### src/rtl/uart_program_loader.sv
// ============================================================================
// Module   : uart_program_loader
// Purpose  : 8N1 UART receiver that writes received bytes to sequential memory
//            addresses while enable is high. Optional feature: LOADER_CHECKSUM_EN
//            adds checksum_out, the mod-256 sum of the written bytes.
// Revision : 1.0 - initial release
// ============================================================================
`default_nettype none

module uart_program_loader #(
   parameter int CLKS_PER_BIT = 434
) (
   input  logic       clock,
   input  logic       reset,
   input  logic       rx,
   input  logic       enable,
   output logic [7:0] address_out,
   output logic [7:0] data_out,
   output logic       wr_en_out,
   output logic       busy,
   output logic       frame_err,
   output logic [8:0] byte_count
`ifdef LOADER_CHECKSUM_EN
   ,
   output logic [7:0] checksum_out
`endif
);

   localparam logic [15:0] HALF_LAST = 16'(CLKS_PER_BIT / 2 - 1);
   localparam logic [15:0] BIT_LAST  = 16'(CLKS_PER_BIT - 1);

   typedef enum logic [1:0] {
      RX_IDLE  = 2'd0,
      RX_START = 2'd1,
      RX_DATA  = 2'd2,
      RX_STOP  = 2'd3
   } rx_state_t;

   rx_state_t   state;
   logic        rx_meta;
   logic        rx_sync;
   logic        rx_prev;
   logic        en_prev;
   logic [15:0] cnt;
   logic [2:0]  bit_idx;
   logic [7:0]  shift;
   logic        frame_ok;
   logic [7:0]  wr_addr;
   logic        rx_fall;
   logic        en_rise;

   assign rx_fall = rx_prev & ~rx_sync;
   assign en_rise = enable & ~en_prev;

   always_ff @(posedge clock or posedge reset) begin
      if (reset) begin
         state       <= RX_IDLE;
         rx_meta     <= 1'b1;
         rx_sync     <= 1'b1;
         rx_prev     <= 1'b1;
         en_prev     <= 1'b0;
         cnt         <= '0;
         bit_idx     <= '0;
         shift       <= '0;
         frame_ok    <= 1'b0;
         wr_addr     <= '0;
         address_out <= '0;
         data_out    <= '0;
         wr_en_out   <= 1'b0;
         busy        <= 1'b0;
         frame_err   <= 1'b0;
         byte_count  <= '0;
      end else begin
         rx_meta   <= rx;
         rx_sync   <= rx_meta;
         rx_prev   <= rx_sync;
         en_prev   <= enable;
         wr_en_out <= 1'b0;
         // Any moment of enable low during a frame forfeits its write.
         frame_ok  <= frame_ok & enable;

         if (wr_en_out) begin
            wr_addr <= wr_addr + 8'd1;
            if (byte_count != 9'd256)
               byte_count <= byte_count + 9'd1;
         end

         case (state)
            RX_IDLE: begin
               if (rx_fall) begin
                  state    <= RX_START;
                  busy     <= 1'b1;
                  cnt      <= '0;
                  frame_ok <= enable;
               end
            end
            RX_START: begin
               if (cnt == HALF_LAST) begin
                  cnt     <= '0;
                  bit_idx <= '0;
                  if (rx_sync) begin
                     state <= RX_IDLE;
                     busy  <= 1'b0;
                  end else begin
                     state <= RX_DATA;
                  end
               end else begin
                  cnt <= cnt + 16'd1;
               end
            end
            RX_DATA: begin
               if (cnt == BIT_LAST) begin
                  cnt     <= '0;
                  shift   <= {rx_sync, shift[7:1]};
                  bit_idx <= bit_idx + 3'd1;
                  if (bit_idx == 3'd7)
                     state <= RX_STOP;
               end else begin
                  cnt <= cnt + 16'd1;
               end
            end
            RX_STOP: begin
               if (cnt == BIT_LAST) begin
                  cnt <= '0;
                  if (rx_sync) begin
                     if (frame_ok && enable) begin
                        wr_en_out   <= 1'b1;
                        data_out    <= shift;
                        address_out <= wr_addr;
                     end
                  end else begin
                     frame_err <= 1'b1;
                  end
                  // A start edge coinciding with the exit goes straight back in.
                  if (rx_fall) begin
                     state    <= RX_START;
                     frame_ok <= enable;
                  end else begin
                     state <= RX_IDLE;
                     busy  <= 1'b0;
                  end
               end else begin
                  cnt <= cnt + 16'd1;
               end
            end
            default: begin
               state <= RX_IDLE;
               busy  <= 1'b0;
            end
         endcase

         if (en_rise) begin
            wr_addr    <= '0;
            byte_count <= '0;
            frame_err  <= 1'b0;
         end
      end
   end

`ifdef LOADER_CHECKSUM_EN
   always_ff @(posedge clock or posedge reset) begin
      if (reset)
         checksum_out <= '0;
      else if (en_rise)
         checksum_out <= '0;
      else if (wr_en_out)
         checksum_out <= checksum_out + data_out;
   end
`endif

endmodule

`default_nettype wire

### config.mk
export PLATFORM = asap7
export DESIGN_NAME = uart_program_loader
export DESIGN_NICKNAME = d
export VERILOG_FILES = /design/src/rtl/uart_program_loader.sv
export SDC_FILE = /design/constraint.sdc
export NUM_CORES = 1
export LEC_CHECK = 0
export ABC_AREA = 0
export BUFFER_PORTS_ARGS = -buffer_cell BUFx2_ASAP7_75t_R
export CAP_MARGIN = 20
export CORE_MARGIN = 1
export CORE_UTILIZATION = 45
export CORNER = BC
export DETAILED_ROUTE_END_ITERATION = 8
export PLACE_DENSITY = 0.63
export REMOVE_ABC_BUFFERS = 1
export SLEW_MARGIN = 20
export SYNTH_ARGS = -nofsm -noshare
export SYNTH_HDL_FRONTEND = slang
export SYNTH_SLANG_ARGS = --single-unit
### constraint.sdc
# times in ps, capacitances in fF
create_clock -name clock -period 245 [get_ports clock]
set_input_delay 36.75 -clock clock [delete_from_list [all_inputs] [get_ports clock]]
set_output_delay 36.75 -clock clock [all_outputs]
set_load 3 [all_outputs]
Yosys cells after proc, flatten, opt, wreduce, memory -nomap -nowiden
Index checks and enable logic that the tools add are counted.
{ "word_totals": {"inputBits": 4, "reg_bits": 70, "output_inout_bits": 28} }
{ "classes": {"reduce_logical": 16, "bitwise": 5, "add_sub_neg": 4, "n_mux": 37, "n_eq_ne": 15} }
{ "op_table": {"columns": ["cell", "count"], "rows": [
  ["$mux W16", 3],
  ["$pmux W16 S3", 1],
  ["$mux W9", 3],
  ["$add A16 B1 Y16 const B", 1],
  ["$eq A16 B8 Y1 const B", 1],
  ["$eq A16 B9 Y1 const B", 1],
  ["$mux W1", 16],
  ["$mux W8", 2],
  ["$ne A2 B2 Y1 const B", 7],
  ["$mux W2", 6],
  ["$reduce_bool A2 Y1", 5],
  ["$add A9 B1 Y9 const B", 1],
  ["$ne A9 B9 Y1 const B", 1],
  ["$add A8 B1 Y8 const B", 1],
  ["$pmux W2 S4", 1],
  ["$mux W3", 2],
  ["$pmux W3 S2", 1],
  ["$reduce_and A3 Y1", 2],
  ["$reduce_and A6 Y1", 1],
  ["$reduce_and A5 Y1", 1],
  ["$eq A2 B2 Y1 const B", 2],
  ["$reduce_and A2 Y1", 2],
  ["$reduce_and A4 Y1", 1],
  ["$add A3 B1 Y3 const B", 1],
  ["11 further kinds", 14]
]} }

Depth between registers and ports, before layout
Gate-level depths: netlist (run 1).
{ "logic_depth": {"word_depth": 5, "ltp_mapped": 9} }

Worst setup path before layout (run 1)
Ideal clock, no wire load.
{ "synth_path": {"path_kind": "register to register", "from": "register cnt[3]", "to": "register cnt[14]", "path_buffers": 0, "path_stages_with_launch": 7, "arrival_ps": 220.4, "setup_time_ps": 14.5, "slack_ps": 10.0, "cell_sequence": "DFFASRHQNx1 -> OR4x1 -> OR2x2 -> OR4x2 -> OR5x1 -> XOR2x2 -> AND2x4"} }
{ "synth_via": {"elab_chain_cells": 3, "word_cells_on_any_way": 6, "classes_between": "add/sub: 1; eq/ne: 2; mux: 3"} }
{ "synth_lines": {"columns": ["item", "line_no", "source"], "rows": [
  ["start: declaration", "44", "logic [15:0] cnt;"],
  ["start signal: assignment", "108", "cnt <= cnt + 16'd1;"],
  ["start signal: assignment", "119", "cnt <= cnt + 16'd1;"],
  ["start signal: assignment", "143", "cnt <= cnt + 16'd1;"],
  ["$add A16 B1 Y16, or another cell as far along", "108, 119, 143", null],
  ["$mux W16, on equally long branches", "98, 112, 123", null],
  ["$pmux W16 S3 *", "88", "case (state)"]
]} }
Mark *: on every way between the ends. The rest lies on a longest branch, timed or not.
A chain may end at the register's enable or synchronous reset.

Final worst setup path (run 1)
{ "layout_path": {"from": "register cnt[4]", "to": "register cnt[14]"} }
Same word-level chain as after synthesis.

==> results of run 1 <==
==> layer usage <==
layer  vias to the layer above  share of wire (%)
M7                           -                  0
M6                           0                  0
M5                           2                3.7
M4                          30                6.1
M3                         117                 50
M2                        1773                 40
M1                        1228                  -
==> cell type report <==
| cell class | count | area [um2] |
|---|---|---|
| clock buffers | 12 | 1.24 |
| clock inverters | 4 | 0.335 |
| fillers | 609 | 47.8 |
| inverters | 47 | 2.10 |
| multi-input cells | 196 | 19.7 |
| flip-flops and latches | 70 | 26.5 |
| well taps | 76 | 2.22 |
| tie cells | 70 | 3.06 |
| repair buffers | 51 | 4.01 |
==> worst max-delay path: cells and delay by family, from the launching register on <==
family	cells	cell delay, ps
AND/OR/NAND/NOR	5	145
flip-flops	1	50
XOR/XNOR	1	30
==> kinds of logic (layout without fill, tap and decap cells) <==
family	count (synthesis)	after routing	share of synthesized area [%]
buffers and inverters	58	114	6.76
xor gates and xnor gates	13	13	4.20
other	1	70	0.0882
AOI/OAI and AO/OA	54	54	11.8
and+or+nand+nor	129	129	23.7
DFF	70	70	53.5
==> per-stage QoR <==
stage          hold slack, ps  setup TNS (ps)
6_report                 7.83               0
3_3_place_gp             32.8               0
2_1_floorplan            26.8           -24.0
4_1_cts                  7.77               0
3_5_place_dp             32.3               0
5_1_grt                  5.66               0
==> state kept, by name (all words and copies together), names as in the netlist, 2 cells and up <==
signal and cells:
cnt 16, byte_count 9, wr_addr 8, data_out 8, address_out 8, shift 8, state 2, bit_idx 3
==> worst max path at each step <==
stage / cells after the start / slack, ps / from / to
2_1_floorplan: 6 / -12 / state[1] / cnt[14]
3_3_place_gp: 6 / 14 / cnt[7] / cnt[14]
3_5_place_dp: 6 / 10 / cnt[7] / cnt[14]
4_1_cts: 6 / 7 / cnt[4] / cnt[14]
5_1_grt: 6 / 2 / cnt[4] / cnt[14]
6_report: 6 / 6 / cnt[4] / cnt[14]
==> where the power goes <==
group | switching [mW] | internal (mW)
clock | 0.160 | 0.124
combinational | 0.0948 | 0.0823
sequential | 0.0234 | 0.311
total | 0.278 | 0.517
==> what timing repair did <==
item	in CTS	in global routing
hold buffers	4	0
setup endpoints to repair	0	0
hold endpoints to repair	2	0
==> layout by cell type (no fill, tap or decap), types with 7 or more instances in the layout <==
cell type	Yosys	layout
DFFASRHQNx1	70	70
TIEHIx1	1	70
INVx1	46	45
BUFx2	5	44
NAND2x1	26	26
AND2x2	24	24
AND3x1	21	21
OR3x1	20	20
OA21x2	18	18
OAI21x1	16	16
OR2x2	15	15
BUFx3	1	15
AOI21x1	11	11
XOR2x2	8	8
AO21x1	7	7
==> key figures, run 1 <==
Global route
  • Largest net degree at the start of global routing: 32
  • Total track usage: 6.72%
  • Grt ovf: 0
  • Grt M4 use: 1.70%
  • M3 GRT Util: 13.6%
  • M2 usage: 14.7%
  • Vias in the first global route: 3,066
  • First-pass GRT wire length: 1350 um
  • GR peak layer: M2

Critical path
  • Reg-to-Reg Start: cnt[4]
  • CP Data Arrival Time: 272 ps
  • Crit path cell chain: OR4x1, OR2x2, OR4x2, OR5x1, XOR2x2, AND2x4
  • CP Launch Type: register
  • Crit-path max FO: 6
  • Reg-to-Reg End: cnt[14]
  • Max stage delay on crit path: 50 ps
  • Worst path required time: 278 ps
  • R2R depth: 6
  • Critical path class: register to register
  • Crit path capture type: register
  • Reg2reg setup slack: 6 ps
  • Slowest-stage cell, CP: DFFASRHQNx1

Power
  • Final total power: 0.795 mW
  • Power Density: 13,400 nW/um2
  • LEAKAGE: 30.1 nW
  • VDD IR max: 0.00434 V

Layout
  • Core Util, Final: 55.3%
  • Share of layout cells above drive strength 1: 32.2%
  • Final nets: 449
  • Finished Layout Cells: 526
  • ANT cells: 0
  • Design area: 59.2 um2
  • Area grow syn2layout: 19.3%

Detailed routing
  • Starting DRT DRC Count: 57
  • WL M2: 310 um
  • Routed M4 length: 48 um
  • Detailed Routing Iterations Pass 1: 3
  • Antenna-violating nets left: 0
  • M3 wire len: 393 um
  • DR WL/cell: 1.49 um
  • Routed via count: 3,150
  • Via density: 5.99
  • WL final: 782 um
  • Post-route DRC: 0

Clock network
  • CTS tree: done
  • Clock buffer depth: 2
  • Post-CTS sizing: 0
  • CTS clk-pin slew, worst paths: 27 ps
  • H-tree Lvls: 3
  • CTS Buf Count: 9
  • Clock Latency Late Sink: 46 ps
  • CTS Root Cell: BUFx2
  • TritonCTS Sinks: 70
  • Post-CTS setup buffers: 0

Logic synthesis
  • Synthesis Warnings: 1
  • Yosys cell types: 29
  • Post-synth top flop: DFFASRHQNx1
  • Top cells by area, synth: DFFASRHQNx1 54%, NAND2x1 4.6%, AND2x2 4.2%, INVx1 4.1%, OAI21x1 3.8%
  • Area of the mapped netlist: 49.6 um2
  • Mean Syn Cell Area: 0.153 um2
  • Synth Instances: 325
  • Flop and latch count out of synthesis: 70
  • Most common library cells after synthesis: 70 x DFFASRHQNx1, 46 x INVx1, 26 x NAND2x1
  • Top-area cell type share of the netlist area: 53.5%
  • Post-synth ARST share: 100%
  • Largest area contributor in the netlist: DFFASRHQNx1
  • Most numerous cell in the Yosys netlist: DFFASRHQNx1
  • Sequential share of the synthesized area: 53.5%

Floorplanning
  • CORE AREA: 107 um2
  • Die area: 156 um2
  • Die width: 12.5 um
  • Die H: 12.5 um
  • Rows: 38
  • # IOs: 32
  • Starting density of the core: 46.4%

Placement
  • Pre-CTS setup slack: 10.0 ps
  • Final HPWL from detailed placement: 571 um
  • Port Buf Inserts: 31
  • Final GP Congestion: 0.559
  • Dpl cell area: 57.3 um2
  • Placed cells: 506

Run status
  • Status: completed

Timing
  • Final setup skew: 3.70 ps
  • Worst slew margin: 68.0%
  • Max Transition Viols Final: 0
  • Slew @ Worst Pin: 102 ps
  • Fin. Hold Viols: 0
  • Final setup margin: 6.30 ps
  • Setup repair after global routing missed its margin: false
  • Final min period: 239 ps
  • Setup violators final: 0
  • Fin crit share: 97.4%
  • Max frequency: 4190 MHz

Min path
  • Hold Path Class: input pin to asynchronous set/reset pin

Job
  • MaxCap Viol Count: 0
(Power assumes the default switching activity.)
==> run 2, diff against run 1 <==
--- a/config.mk
+++ b/config.mk
@@ -5,16 +5,15 @@
 export SDC_FILE = /design/constraint.sdc
 export NUM_CORES = 1
 export LEC_CHECK = 0
-export ABC_AREA = 0
+export ABC_AREA = 1
 export BUFFER_PORTS_ARGS = -buffer_cell BUFx2_ASAP7_75t_R
 export CAP_MARGIN = 20
 export CORE_MARGIN = 1
 export CORE_UTILIZATION = 45
 export CORNER = BC
 export DETAILED_ROUTE_END_ITERATION = 8
-export PLACE_DENSITY = 0.63
+export PLACE_DENSITY = 0.73
 export REMOVE_ABC_BUFFERS = 1
-export SLEW_MARGIN = 20
 export SYNTH_ARGS = -nofsm -noshare
 export SYNTH_HDL_FRONTEND = slang
 export SYNTH_SLANG_ARGS = --single-unit
==> run 2 against run 1 <==
  * Setup slack improved by 21 ps
  * Power rose by 39%
  * Non-clock buffer count fell by 9
  * Combinational power rose by 140%
  * Sequential power rose by 7.8%
  * Final cell count rose by 25%
==> key figures, run 2 <==
Logic synthesis
  • Most numerous cell in the Yosys netlist: DFFASRHQNx1
  • Yosys cell types: 32 (+10%)
  • Flop and latch count out of synthesis: 70 (unchanged)
  • Most common library cells after synthesis: 70 x DFFASRHQNx1, 64 x INVx1, 60 x NAND2x1
  • Synth Instances: 459 (+41%)
  • Post-synth ARST share: 100% (unchanged)
  • Area of the mapped netlist: 64.0 um2 (+29%)
  • Top-area cell type share of the netlist area: 41.5% (-12 points)
  • Synthesis Warnings: 1 (unchanged)
  • Mean Syn Cell Area: 0.139 um2 (-8.6%)
  • Top cells by area, synth: DFFASRHQNx1 41%, NAND2x1 8.2%, NOR2x1 8.1%, OAI21x1 6.2%, NAND2x2 5.5%
  • Sequential share of the synthesized area: 41.5% (-12 points)
  • Largest area contributor in the netlist: DFFASRHQNx1
  • Post-synth top flop: DFFASRHQNx1

Layout
  • Biggest register: cnt
  • Fillers: 724 (+19%)
  • Final nets: 569 (+27%)
  • Top Registers: cnt (16), byte_count (9)
  • Share of layout cells above drive strength 1: 25.1% (-7.1 points)
  • Sequential cell area: 26.5 um2 (unchanged)
  • ANT cells: 0 (unchanged)
  • Max reg flops: 16 (unchanged)
  • Multi-input logic area: 31.8 um2 (+62%)
  • Finished Layout Cells: 656 (+25%)
  • Commonest non-fill, non-tap cells in the layout: 70 x DFFASRHQNx1, 70 x TIEHIx1, 63 x INVx1, 60 x NAND2x1, 59 x NOR2x1
  • Area grow syn2layout: 12.9%

Detailed routing
  • Routed via count: 3,913 (+24%)
  • Detailed Routing Iterations Pass 1: 3 (unchanged)
  • Post-route DRC: 0 (unchanged)
  • Starting DRT DRC Count: 59 (+3.5%)
  • Antenna-violating nets left: 0 (unchanged)
  • Via density: 5.96 (-0.39%)
  • WL M2: 397 um (+28%)
  • Routed M4 length: 63 um (+31%)
  • WL final: 1010 um (+29%)
  • M3 wire len: 519 um (+32%)
  • DR WL/cell: 1.54 um (+3.5%)

Global route
  • Largest net degree at the start of global routing: 35 (+9.4%)
  • First-pass GRT wire length: 1710 um (+27%)
  • Vias in the first global route: 3,821 (+25%)
  • Grt ovf: 0 (unchanged)
  • Total track usage: 6.78% (+0.052 points)

Timing
  • Fin crit share: 89.0% (-8.5 points)
  • Setup TNS: 0 ps (unchanged)
  • Hold slack: 4.02 ps (-3.80 ps)
  • Max Transition Viols Final: 0 (unchanged)
  • Worst slew margin: 72.8% (+4.7 points)
  • Final setup skew: 3.25 ps (-0.451 ps)
  • Fin. Hold Viols: 0 (unchanged)
  • Setup repair after global routing missed its margin: false
  • Slew @ Worst Pin: 87.2 ps (-15.2 ps)
  • Final min period: 218 ps (-20.7 ps)
  • Setup violators final: 0 (unchanged)
  • Max frequency: 4590 MHz (+9.5%)
  • Final setup margin: 27.0 ps (+20.7 ps)

Floorplanning
  • Rows: 43 (+13%)
  • Starting density of the core: 46.4% (about the same)
  • # IOs: 32 (unchanged)
  • Die width: 13.9 um (+11%)
  • Die area: 194 um2 (+24%)
  • CORE AREA: 138 um2 (+29%)
  • Die H: 13.9 um (+11%)

Job
  • MaxCap Viol Count: 0 (unchanged)

Clock network
  • CTS clk-pin slew, worst paths: 18 ps (-8 ps)
  • Post-CTS sizing: 0 (unchanged)
  • CTS Root Cell: BUFx4
  • Clock buffer depth: 2 (unchanged)
  • Post-CTS setup buffers: 0 (unchanged)
  • CTS tree: done
  • # hold bufs at CTS: 4 (unchanged)
  • H-tree Lvls: 3 (unchanged)
  • TritonCTS Sinks: 70 (unchanged)
  • Clock Latency Late Sink: 48 ps (+2 ps)
  • CTS Buf Count: 9 (unchanged)

Power
  • LEAKAGE: 34.9 nW (+16%)
  • Clock Power Share: 29.0% (-6.6 points)
  • Flop pwr share: 32.7% (-9.4 points)
  • Switching power: 0.516 mW (+85%)
  • Logic gate share of total power: 38.4% (+16 points)
  • Power Density: 15,300 nW/um2 (+14%)
  • Final total power: 1.10 mW (+39%)
  • Power Internal: 0.588 mW (+14%)
  • Switching fraction of total power: 46.7% (+12 points)
  • VDD IR max: 0.00562 V (+30%)

Min path
  • Hold EP: en_prev
  • Hold Path Class: input pin to register
  • Hold Path Stages: 2
  • Worst hold start: enable

Critical path
  • CP Data Arrival Time: 251 ps (-21 ps)
  • Reg-to-Reg End: data_out[5]
  • Reg-to-Reg Start: cnt[0]
  • Worst path required time: 278 ps (about the same)
  • Critical path class: register to register
  • R2R depth: 9 (+3)
  • CP Launch Type: register
  • Crit path capture type: register
  • Reg2reg setup slack: 27 ps (+21 ps)
  • Crit-path max FO: 17 (+11)

Placement
  • Port Buf Inserts: 31 (unchanged)
  • Pre-CTS setup slack: 32.0 ps (+22.0 ps)
  • Placed cells: 636 (+26%)
  • Final GP Congestion: 0.544 (-2.7%)
  • Final HPWL from detailed placement: 769 um (+35%)

Run status
  • Status: completed
run 2: final cells by class:
cell class	instances	area share [%]
Multi-Input combinational cell	299	44.1
Sequential cell	70	36.7
Inverter	73	4.62
Timing Repair Buffer	42	4.38
Tie cell	70	4.24
Tap cell	86	3.47
Clock buffer	11	1.84
Clock inverter	5	0.666
run 2: logic make-up after synthesis:
kind of cell	synth area share [%]
AO/OA/AOI/OAI	14.6
XOR/XNOR	2.51
buffers and inverters	8.72
flip-flops	41.5
other	0.0683
AND/OR/NAND/NOR	32.7
run 2: worst max path at each step:
stage,start,to,slack [ps],cells after the start
2_1_floorplan,cnt[8],address_out[3],0.5,7
3_5_place_dp,cnt[0],address_out[5],32,9
5_1_grt,cnt[0],address_out[5],21,9
4_1_cts,cnt[0],address_out[5],29,9
6_report,cnt[0],data_out[5],27,9
3_3_place_gp,cnt[0],data_out[3],34,9
run 2: power groups by stage:
stage / sequential [mW] / clock (mW) / combinational [mW]
5_1_grt: 0.363 / 0.339 / 0.443
6_report: 0.361 / 0.320 / 0.423
3_5_place_dp: 0.369 / 0 / 0.423
4_1_cts: 0.361 / 0.327 / 0.425
2_1_floorplan: 0.363 / 0 / 0.370
3_3_place_gp: 0.368 / 0 / 0.420
run 2: layer usage:
metal | vias to the layer above | track usage (%) | part of all wire, %
M7 | - | 0 | 0
M6 | 0 | 0 | 0
M5 | 0 | 2.63 | 2.8
M4 | 24 | 1.76 | 6.2
M3 | 146 | 14.1 | 51
M2 | 2186 | 14.6 | 39
M1 | 1557 | - | -
run 2: stage by stage:
stage | area (um2) | utilization (%)
2_1_floorplan | 64.8 | -
3_3_place_gp | 70.2 | 50.9
3_5_place_dp | 70.2 | 50.9
4_1_cts | 72.3 | 52.4
5_1_grt | 72.3 | 52.4
6_report | 72.3 | 52.4
run 2: worst max-delay path, cell delays in order (launching register included):
cell and delay (ps):
DFFASRHQNx1 65, INVx2 15, NAND2x2 9, NOR2x2 10, NAND2x2 9, NOR2x2 11
AND3x1 19, BUFx3 34, NAND2x2 13, NAND2x2 9
==> run 3, diff against run 2 <==
--- a/config.mk
+++ b/config.mk
@@ -11,6 +11,7 @@
 export CORE_MARGIN = 1
 export CORE_UTILIZATION = 45
 export CORNER = BC
+export CTS_BUF_LIST = BUFx4_ASAP7_75t_R BUFx8_ASAP7_75t_R BUFx16f_ASAP7_75t_R
 export DETAILED_ROUTE_END_ITERATION = 8
 export PLACE_DENSITY = 0.73
 export REMOVE_ABC_BUFFERS = 1
==> run 3 against run 2 <==
  * First-iteration DRC count shrank 8.5%
  * Clock power decreased by 7.8%
  * Setup slack lost 0.058 ps
  * Clock skew grew 0.54 ps
  * Core utilization fell by 0.13 points
  * Combinational power about the same
  * Non-clock buffer count did not move
  * Register-to-register slack about the same
  * Power shrank 2.2%
  * Sequential power about the same
  * Critical endpoint is now address_out[5]
==> key figures, run 3 (same netlist as run 2, synthesis figures left out) <==
Run status
  • Status: completed

Layout
  • Top Registers: cnt (16), byte_count (9)
  • ANT cells: 0 (unchanged)
  • Biggest register: cnt
  • Commonest non-fill, non-tap cells in the layout: 70 x DFFASRHQNx1, 70 x TIEHIx1, 63 x INVx1, 60 x NAND2x1, 59 x NOR2x1
  • Max reg flops: 16 (unchanged)
  • Share of layout cells above drive strength 1: 25.1% (unchanged)
  • Design area: 72.1 um2 (-0.24%)
  • Area grow syn2layout: 12.6%
  • Final nets: 569 (unchanged)
  • Finished Layout Cells: 656 (unchanged)

Critical path
  • Max stage delay on crit path: 65 ps (about the same)
  • CP Launch Type: register
  • Critical path class: register to register
  • Buf+Inv Stages, Crit Path: 2 (unchanged)
  • Slowest-stage cell, CP: DFFASRHQNx1
  • CP Data Arrival Time: 252 ps (about the same)
  • Crit path cell chain: INVx2, NAND2x2, NOR2x2, NAND2x2, NOR2x2, AND3x1, BUFx3, NAND2x1, NAND2x1
  • Worst path required time: 279 ps (about the same)
  • Crit path max-delay family: simple AND/OR/NAND/NOR gates
  • Crit-path max FO: 17 (unchanged)
  • Crit path capture type: register

Clock network
  • CTS tree: done
  • CTS clk-pin slew, worst paths: 18 ps (about the same)
  • CTS Root Cell: BUFx4
  • Clock buffer depth: 2 (unchanged)
  • CTS Buf Count: 9 (unchanged)
  • TritonCTS Sinks: 70 (unchanged)
  • Clock Latency Late Sink: 49 ps (about the same)
  • H-tree Lvls: 3 (unchanged)
  • Post-CTS sizing: 0 (unchanged)

Detailed routing
  • DR WL/cell: 1.54 um (+0.30%)
  • Via density: 6.01 (+0.77%)
  • Routed via count: 3,943 (+0.77%)
  • Antenna-violating nets left: 0 (unchanged)
  • Starting DRT DRC Count: 54 (-8.5%)
  • Post-route DRC: 0 (unchanged)
  • Detailed Routing Iterations Pass 1: 3 (unchanged)
  • WL final: 1010 um (+0.30%)

Placement
  • Final GP Congestion: 0.544 (unchanged)
  • Port Buf Inserts: 31 (unchanged)
  • Final HPWL from detailed placement: 769 um (unchanged)
  • Dpl cell area: 70.2 um2 (unchanged)
  • Placed cells: 636 (unchanged)

Job
  • MaxCap Viol Count: 0 (unchanged)

Power
  • VDD IR max: 0.00435 V (-23%)
  • Power Density: 15,000 nW/um2 (-2.0%)
  • LEAKAGE: 34.7 nW (-0.56%)

Floorplanning
  • Die area: 194 um2 (unchanged)
  • # IOs: 32 (unchanged)
  • Rows: 43 (unchanged)
  • Starting density of the core: 46.4% (unchanged)
  • Die width: 13.9 um (unchanged)
  • Die H: 13.9 um (unchanged)
  • CORE AREA: 138 um2 (unchanged)

Timing
  • Setup violators final: 0 (unchanged)
  • Setup TNS: 0 ps (unchanged)
  • Max Transition Viols Final: 0 (unchanged)
  • Setup repair after global routing missed its margin: false
  • Max frequency: 4590 MHz (about the same)
  • Worst slew margin: 72.8% (+0.085 points)
  • Hold slack: 4.07 ps (+0.0444 ps)
  • Slew @ Worst Pin: 86.9 ps (-0.274 ps)
  • Fin. Hold Viols: 0 (unchanged)
  • Final min period: 218 ps (+0.0580 ps)
  • Final setup skew: 3.79 ps (+0.535 ps)
  • Fin crit share: 89.0% (about the same)

Global route
  • First-pass GRT wire length: 1710 um (about the same)
  • Grt ovf: 0 (unchanged)
  • Vias in the first global route: 3,824 (+0.079%)
  • Largest net degree at the start of global routing: 35 (unchanged)
  • Total track usage: 6.78% (about the same)

Min path
  • Hold Path Class: input pin to register
## run 3: cell types whose count changed in the layout (fill, tap and decap cells not counted), sizes merged
cell  before  now
INV       78   79
BUF       53   52
## run 3: cell type report
cell class | instances | area, um2
fillers | 726 | 65.8
clock inverters | 6 | 0.539
flip-flops and latches | 70 | 26.5
inverters | 73 | 3.34
repair buffers | 42 | 3.16
multi-input cells | 299 | 31.8
clock buffers | 10 | 1.09
tie cells | 70 | 3.06
well taps | 86 | 2.51
## run 3: worst register-to-register path, stage by stage (launching register included)
cell	delay [ps]
DFFASRHQNx1	65
INVx2	15
NAND2x2	9
NOR2x2	10
NAND2x2	9
NOR2x2	11
AND3x1	19
BUFx3	34
NAND2x1	23
NAND2x1	11
## run 3: worst paths after layout
kind                              start              to  slack (ps)  depth (start not counted)
worst min-delay path             enable         en_prev           4                          2
max in group asynchronous         reset          cnt[7]         159                          4
worst max-delay path             cnt[0]  address_out[5]          27                          9
worst min register to register  rx_meta         rx_sync          31                          1
worst max register to register   cnt[0]  address_out[5]          27                          9
min in group asynchronous         reset      wr_addr[2]          10                          3
## run 3: per-stage QoR
| step | setup slack (ps) | power (mW) | util, % |
|---|---|---|---|
| global route | 20.7 | 1.12 | 52.3 |
| finish | 26.9 | 1.08 | 52.3 |
| global placement | 33.8 | 0.789 | 50.9 |
| detailed placement | 32.0 | 0.792 | 50.9 |
| CTS | 29.0 | 1.09 | 52.3 |
| floorplan | 0.520 | 0.734 | - |
## run 3: what timing repair did
action,4_1_cts,5_1_grt
setup endpoints to repair,0,0
hold buffers,4,0
setup buffers,0,0
hold endpoints to repair,4,0
## run 3: layer usage
metal	vias to the layer above	routed length (um)	track usage, %
M5	0	28	2.63
M3	145	519	14.1
M1	1557	-	-
M4	24	61	1.76
M6	0	0	0
M2	2217	403	14.7
M7	-	0	0
## run 3: power by group
part	internal, mW	switching [mW]	total (mW)	leakage (nW)
logic	0.137	0.287	0.424	26.3
registers	0.303	0.0574	0.361	7.18
clock network	0.122	0.173	0.295	1.24
